`src/rtl/instr_type_pkg.sv`:
```
// Decode instruction type codes and default fetch addresses shared by
// the decode stage and the PC generator.
package instr_type_pkg;

  typedef enum logic [9:0] {
    IT_OTHER = 10'd0,
    IT_BEQ   = 10'd1,
    IT_BNE   = 10'd2,
    IT_J     = 10'd3,
    IT_JAL   = 10'd4,
    IT_JR    = 10'd5,
    IT_JALR  = 10'd6
  } instr_type_e;

  localparam logic [31:0] RESET_PC_DEFAULT = 32'h0000_3000;
  localparam logic [31:0] EXC_PC_DEFAULT   = 32'h0000_4180;

endpackage

```
`src/rtl/pc_gen_target.sv`:
```
// Combinational next-fetch target and delay-slot flag for the decode-stage
// instruction, based on the current fetch PC (decode PC + 4).
module pc_gen_target
  import instr_type_pkg::*;
#(
  parameter bit JX_EN = 1'b1
) (
  input  logic [31:0] F_PC,
  input  logic [9:0]  D_instrType,
  input  logic        D_isBranch,
  input  logic [25:0] D_imm,
  input  logic [31:0] D_RD1,
  output logic [31:0] target,
  output logic        ctrl
);

  logic [31:0] d_pc;
  logic [31:0] seq_pc;
  logic [31:0] br_pc;
  logic [31:0] jmp_pc;

  always_comb begin
    d_pc   = F_PC - 32'd4;
    seq_pc = F_PC + 32'd4;
    br_pc  = F_PC + {{14{D_imm[15]}}, D_imm[15:0], 2'b00};
    jmp_pc = (d_pc & 32'hF000_0000) | {4'b0000, D_imm, 2'b00};
    target = seq_pc;
    ctrl   = 1'b0;
    case (D_instrType)
      IT_BEQ, IT_BNE: begin
        ctrl = 1'b1;
        if (D_isBranch) target = br_pc;
      end
      IT_JAL: begin
        ctrl   = 1'b1;
        target = jmp_pc;
      end
      IT_J: begin
        if (JX_EN) begin
          ctrl   = 1'b1;
          target = jmp_pc;
        end
      end
      IT_JR: begin
        ctrl   = 1'b1;
        target = D_RD1;
      end
      IT_JALR: begin
        if (JX_EN) begin
          ctrl   = 1'b1;
          target = D_RD1;
        end
      end
      default: ;
    endcase
  end

endmodule

```
`src/rtl/pc_gen.sv`:
```
// Fetch PC register with exception/eret/stall priority, delay-slot tracking
// and fetch address-error detection.
module pc_gen
  import instr_type_pkg::*;
#(
  parameter logic [31:0] RESET_PC  = RESET_PC_DEFAULT,
  parameter logic [31:0] EXC_PC    = EXC_PC_DEFAULT,
  parameter logic [31:0] IMEM_BASE = 32'h0000_3000,
  parameter logic [31:0] IMEM_SIZE = 32'h0000_4000,
  parameter bit          JX_EN     = 1'b1
) (
  input  logic        clk,
  input  logic        reset,
  input  logic        D_stall,
  input  logic        M_excReq,
  input  logic        D_eret,
  input  logic [31:0] EPC,
  input  logic        D_isBranch,
  input  logic [9:0]  D_instrType,
  input  logic [25:0] D_imm,
  input  logic [31:0] D_RD1,
  output logic [31:0] F_PC,
  output logic [31:0] D_PC8,
  output logic        F_BD,
  output logic        F_excAdEL,
  output logic        D_eretFlush
);

  // 33-bit exclusive upper bound so a window ending at 2^32 cannot wrap
  localparam logic [32:0] WIN_LO = {1'b0, IMEM_BASE};
  localparam logic [32:0] WIN_HI = {1'b0, IMEM_BASE} + {1'b0, IMEM_SIZE};

  logic [31:0] target;
  logic        ctrl;
  logic        in_win;

  pc_gen_target #(
    .JX_EN(JX_EN)
  ) u_target (
    .F_PC        (F_PC),
    .D_instrType (D_instrType),
    .D_isBranch  (D_isBranch),
    .D_imm       (D_imm),
    .D_RD1       (D_RD1),
    .target      (target),
    .ctrl        (ctrl)
  );

  always_comb begin
    D_PC8       = F_PC + 32'd4;
    in_win      = ({1'b0, F_PC} >= WIN_LO) && ({1'b0, F_PC} < WIN_HI);
    F_excAdEL   = ~reset & ((F_PC[1:0] != 2'b00) | ~in_win);
    D_eretFlush = D_eret & ~M_excReq & ~D_stall & ~reset;
  end

  always_ff @(posedge clk) begin
    if (reset) begin
      F_PC <= RESET_PC;
      F_BD <= 1'b0;
    end else if (M_excReq) begin
      F_PC <= EXC_PC;
      F_BD <= 1'b0;
    end else if (D_eret && !D_stall) begin
      F_PC <= EPC;
      F_BD <= 1'b0;
    end else if (!D_stall) begin
      F_PC <= target;
      F_BD <= ctrl;
    end
  end

endmodule

```
`config.mk`:
```
export PLATFORM = asap7
export DESIGN_NAME = pc_gen
export DESIGN_NICKNAME = d
export VERILOG_FILES = /design/src/rtl/instr_type_pkg.sv /design/src/rtl/pc_gen_target.sv /design/src/rtl/pc_gen.sv
export SDC_FILE = /design/constraint.sdc
export NUM_CORES = 1
export LEC_CHECK = 0
export ABC_CLOCK_PERIOD_IN_PS = 910
export BUFFER_PORTS_ARGS = -buffer_cell BUFx2_ASAP7_75t_R
export CORE_ASPECT_RATIO = 0.9
export CORE_UTILIZATION = 55
export CORNER = TC
export CTS_CLUSTER_SIZE = 10
export DETAILED_ROUTE_END_ITERATION = 16
export PLACE_DENSITY = 0.84
export SYNTH_ARGS = -nofsm -noshare
export SYNTH_HDL_FRONTEND = slang
export SYNTH_SLANG_ARGS = --single-unit
```
`constraint.sdc`:
```
# times in ps, capacitances in fF
create_clock -name clk -period 910 [get_ports clk]
set_input_delay 182 -clock clk [delete_from_list [all_inputs] [get_ports clk]]
set_output_delay 182 -clock clk [all_outputs]
set_load 2 [all_outputs]
```
==> results.py <==
metrics = {
    "synthesis": {
        "synthTopCellsByArea": "XNOR2x2, DFFHQNx1, AO221x1, OA21x2, OA211x2",
        "synth.net_count": 757,
        "ys_ff_latch": 33,
        "yosysTopAreaCell": "XNOR2x2",
        "synth_async_sr_flop_share_pct": 0,
        "yosys_warnings": 1,
        "ys_seq_area_share_pct": 12.9,
        "synth_cells": 650,
        "synth.distinct_cells": 36,
        "synth_ff_type": "DFFHQNx1",
        "syn_area_sq_um": 74.5,
        "syn_area_per_cell_sq_um": 0.115,
        "netlist.area_leader.share_pct": 14.8,
    },
    "placed_design": {
        "dp_worst_setup_slack_ps": 272,
        "io_buffers": 172,
        "place_area_sq_um": 86.0,
        "hpwl_mm": 1.67,
        "place.gp.congestion": 0.599,
    },
    "global_route": {
        "grt_max_degree": 43,
        "grt_use_total_pct": 13.6,
        "grt_pass1_vias": 6668,
        "grt_pass1_wl_mm": 3.26,
        "grt_overflow": 0,
    },
    "clocking": {
        "clkLatencyLatePin_ps": 58,
        "hold_buffers": 0,
        "ctsResizeCount": 0,
        "cts_sinks": 33,
        "ctsHtreeMaxLevel": 2,
        "tritoncts": "built",
        "cts_made_buffers": 5,
        "clkTransAtPathRegs_ps": 22,
        "root_buffer": "BUFx4",
        "postCtsSetupRepairBufs": 0,
        "clockBufferDepth": 2,
    },
    "routing": {
        "routed_wl_mm": 2.17,
        "drt-vias-per-instance": 8.50,
        "wl_m3_mm": 1.05,
        "wl_m4_microns": 318,
        "drtIter0Drc": 227,
        "drt_pass1_iterations": 6,
        "drc_errors": 0,
        "drt.antenna.violating_nets": 0,
        "m2_length_microns": 694,
        "routed-via-count": 7324,
        "wire_per_inst_microns": 2.52,
    },
    "sta": {
        "finalCriticalPeriod_ps": 675,
        "worst_slack_ps": 235,
        "worstMarginPinSlew_ps": 231,
        "skew_ps": 4.18,
        "slew_headroom_pct": 27.8,
        "finalCritPeriodShare_pct": 74.2,
        "setup-violations-final": 0,
        "fin_setup_tns_ps": 0,
        "maxSlewViolCount": 0,
        "hold_viol_final": 0,
        "rsz0062_at_grt": "false",
        "timing.fmax_ghz": 1.48,
    },
    "layout": {
        "design_area_sq_um": 86.7,
        "drive_gt1_share_pct": 51.9,
        "layout_common_cells": "BUFx2, XNOR2x2, INVx1, AO221x1, AO21x1",
        "layout_commonest_cell": "BUFx2",
        "n_antenna_cell": 0,
        "post-route-util_pct": 65.8,
        "syn2layout_area_growth_pct": 16.4,
        "final_nets": 889,
    },
    "worst_setup_path": {
        "crit_required_ps": 728,
        "critPathLaunchType": "flip-flop",
        "cp_max_fo": 7,
        "worstSetupPathType": "reg -> out",
        "cp-end-kind": "output pin",
        "worstPathArrival_ps": 493,
    },
    "outcome": {
        "status": "finished clean",
    },
    "pwr": {
        "total_power_w": 0.000161,
        "peakVddDrop_v": 0.000673,
        "leakage_nw": 76.4,
        "p_per_area_nw_per_um2": 1860,
    },
    "worst_hold_path": {
        "hold_class": "reg -> reg",
    },
    "floorplanning": {
        "top_level_ports": 173,
        "core_sq_um": 132,
        "dieArea_sq_um": 186,
        "floorplan.initialDensity_pct": 56.5,
        "die_y_microns": 13.0,
        "fp-row-count": 40,
        "die_w_microns": 14.3,
    },
    "run": {
        "maxCapViolations": 0,
    },
}
## area by class of cell
class / instances / area (sq um)
Timing Repair Buffer: 174 / 12.8
Tap cell: 80 / 2.33
Sequential cell: 33 / 9.62
Inverter: 65 / 2.84
Clock buffer: 7 / 0.700
Multi-Input combinational cell: 503 / 58.5
Fill cell: 680 / 45.1
## sequential cells by signal, summed over array words and instances (netlist names)
name  flops
F_BD      1
F_PC     32
## cells in the mapped netlist, types with 2 or more instances
cell type / instances
AND2x2: 30
AND3x1: 24
AND4x1: 18
AND5x1: 3
AO21x1: 46
AO221x1: 55
AO22x1: 10
AO31x2: 3
AO32x1: 4
AOI211x1: 3
AOI21x1: 9
AOI22x1: 2
BUFx2: 46
BUFx3: 3
DFFHQNx1: 33
INVx1: 65
MAJx2: 5
NAND2x1: 20
NAND3x1: 2
NOR2x1: 18
OA211x2: 36
OA21x2: 44
OAI21x1: 14
OR2x2: 24
OR3x1: 25
OR4x1: 15
OR5x1: 7
XNOR2x2: 69
XOR2x2: 10
## cell families after synthesis
family | count (synthesis) | synth area share [%]
adder cells (fa/ha/maj) | 6 | 1.15
XOR/XNOR | 80 | 17.2
flip-flops | 33 | 12.9
AND/OR/NAND/NOR | 187 | 23.2
AO/OA/AOI/OAI | 230 | 36.8
buffers and inverters | 114 | 8.67
## final timing paths
check                                     startpoint               endpoint  slack (ps)  cells past startpoint
worst max register to register  F_PC[2]$_SDFFE_PP0P_  F_PC[30]$_SDFFE_PP0P_         415                     10
worst min-delay path               F_BD$_SDFFE_PP0N_      F_BD$_SDFFE_PP0N_          84                      2
worst max-delay path            F_PC[2]$_SDFFE_PP0P_              D_PC8[31]         235                      8
worst min register to register     F_BD$_SDFFE_PP0N_      F_BD$_SDFFE_PP0N_          84                      2
## power by group
part           total (W)  switching [W]  internal (W)  leakage, nW
clock          0.0000290      0.0000160     0.0000130        0.801
sequential     0.0000502     0.00000517     0.0000450         7.37
combinational  0.0000820      0.0000371     0.0000449         68.2
## layer usage
metal	GRT usage [%]	up-vias	share of wire [%]
M7	0	-	0
M6	0	0	0
M5	4.15	2	4.7
M4	3.70	125	15
M3	28.5	729	49
M2	29.6	3814	32
M1	-	2654	-
## metrics by stage
step	instances	hold slack [ps]
after floorplan	650	81.1
after global placement	854	83.5
after detailed placement	855	84.1
after CTS	862	84.3
after global routing	862	88.1
final	862	84.0
## critical path: stages, from the launching register on
cell and delay, ps:
DFFHQNx1 77, OR4x1 58, OR3x2 54, OR3x1 52
OR4x1 58, OR4x1 51, OR2x2 28, XNOR2x2 30
BUFx2 22
(Power assumes the default switching activity.)
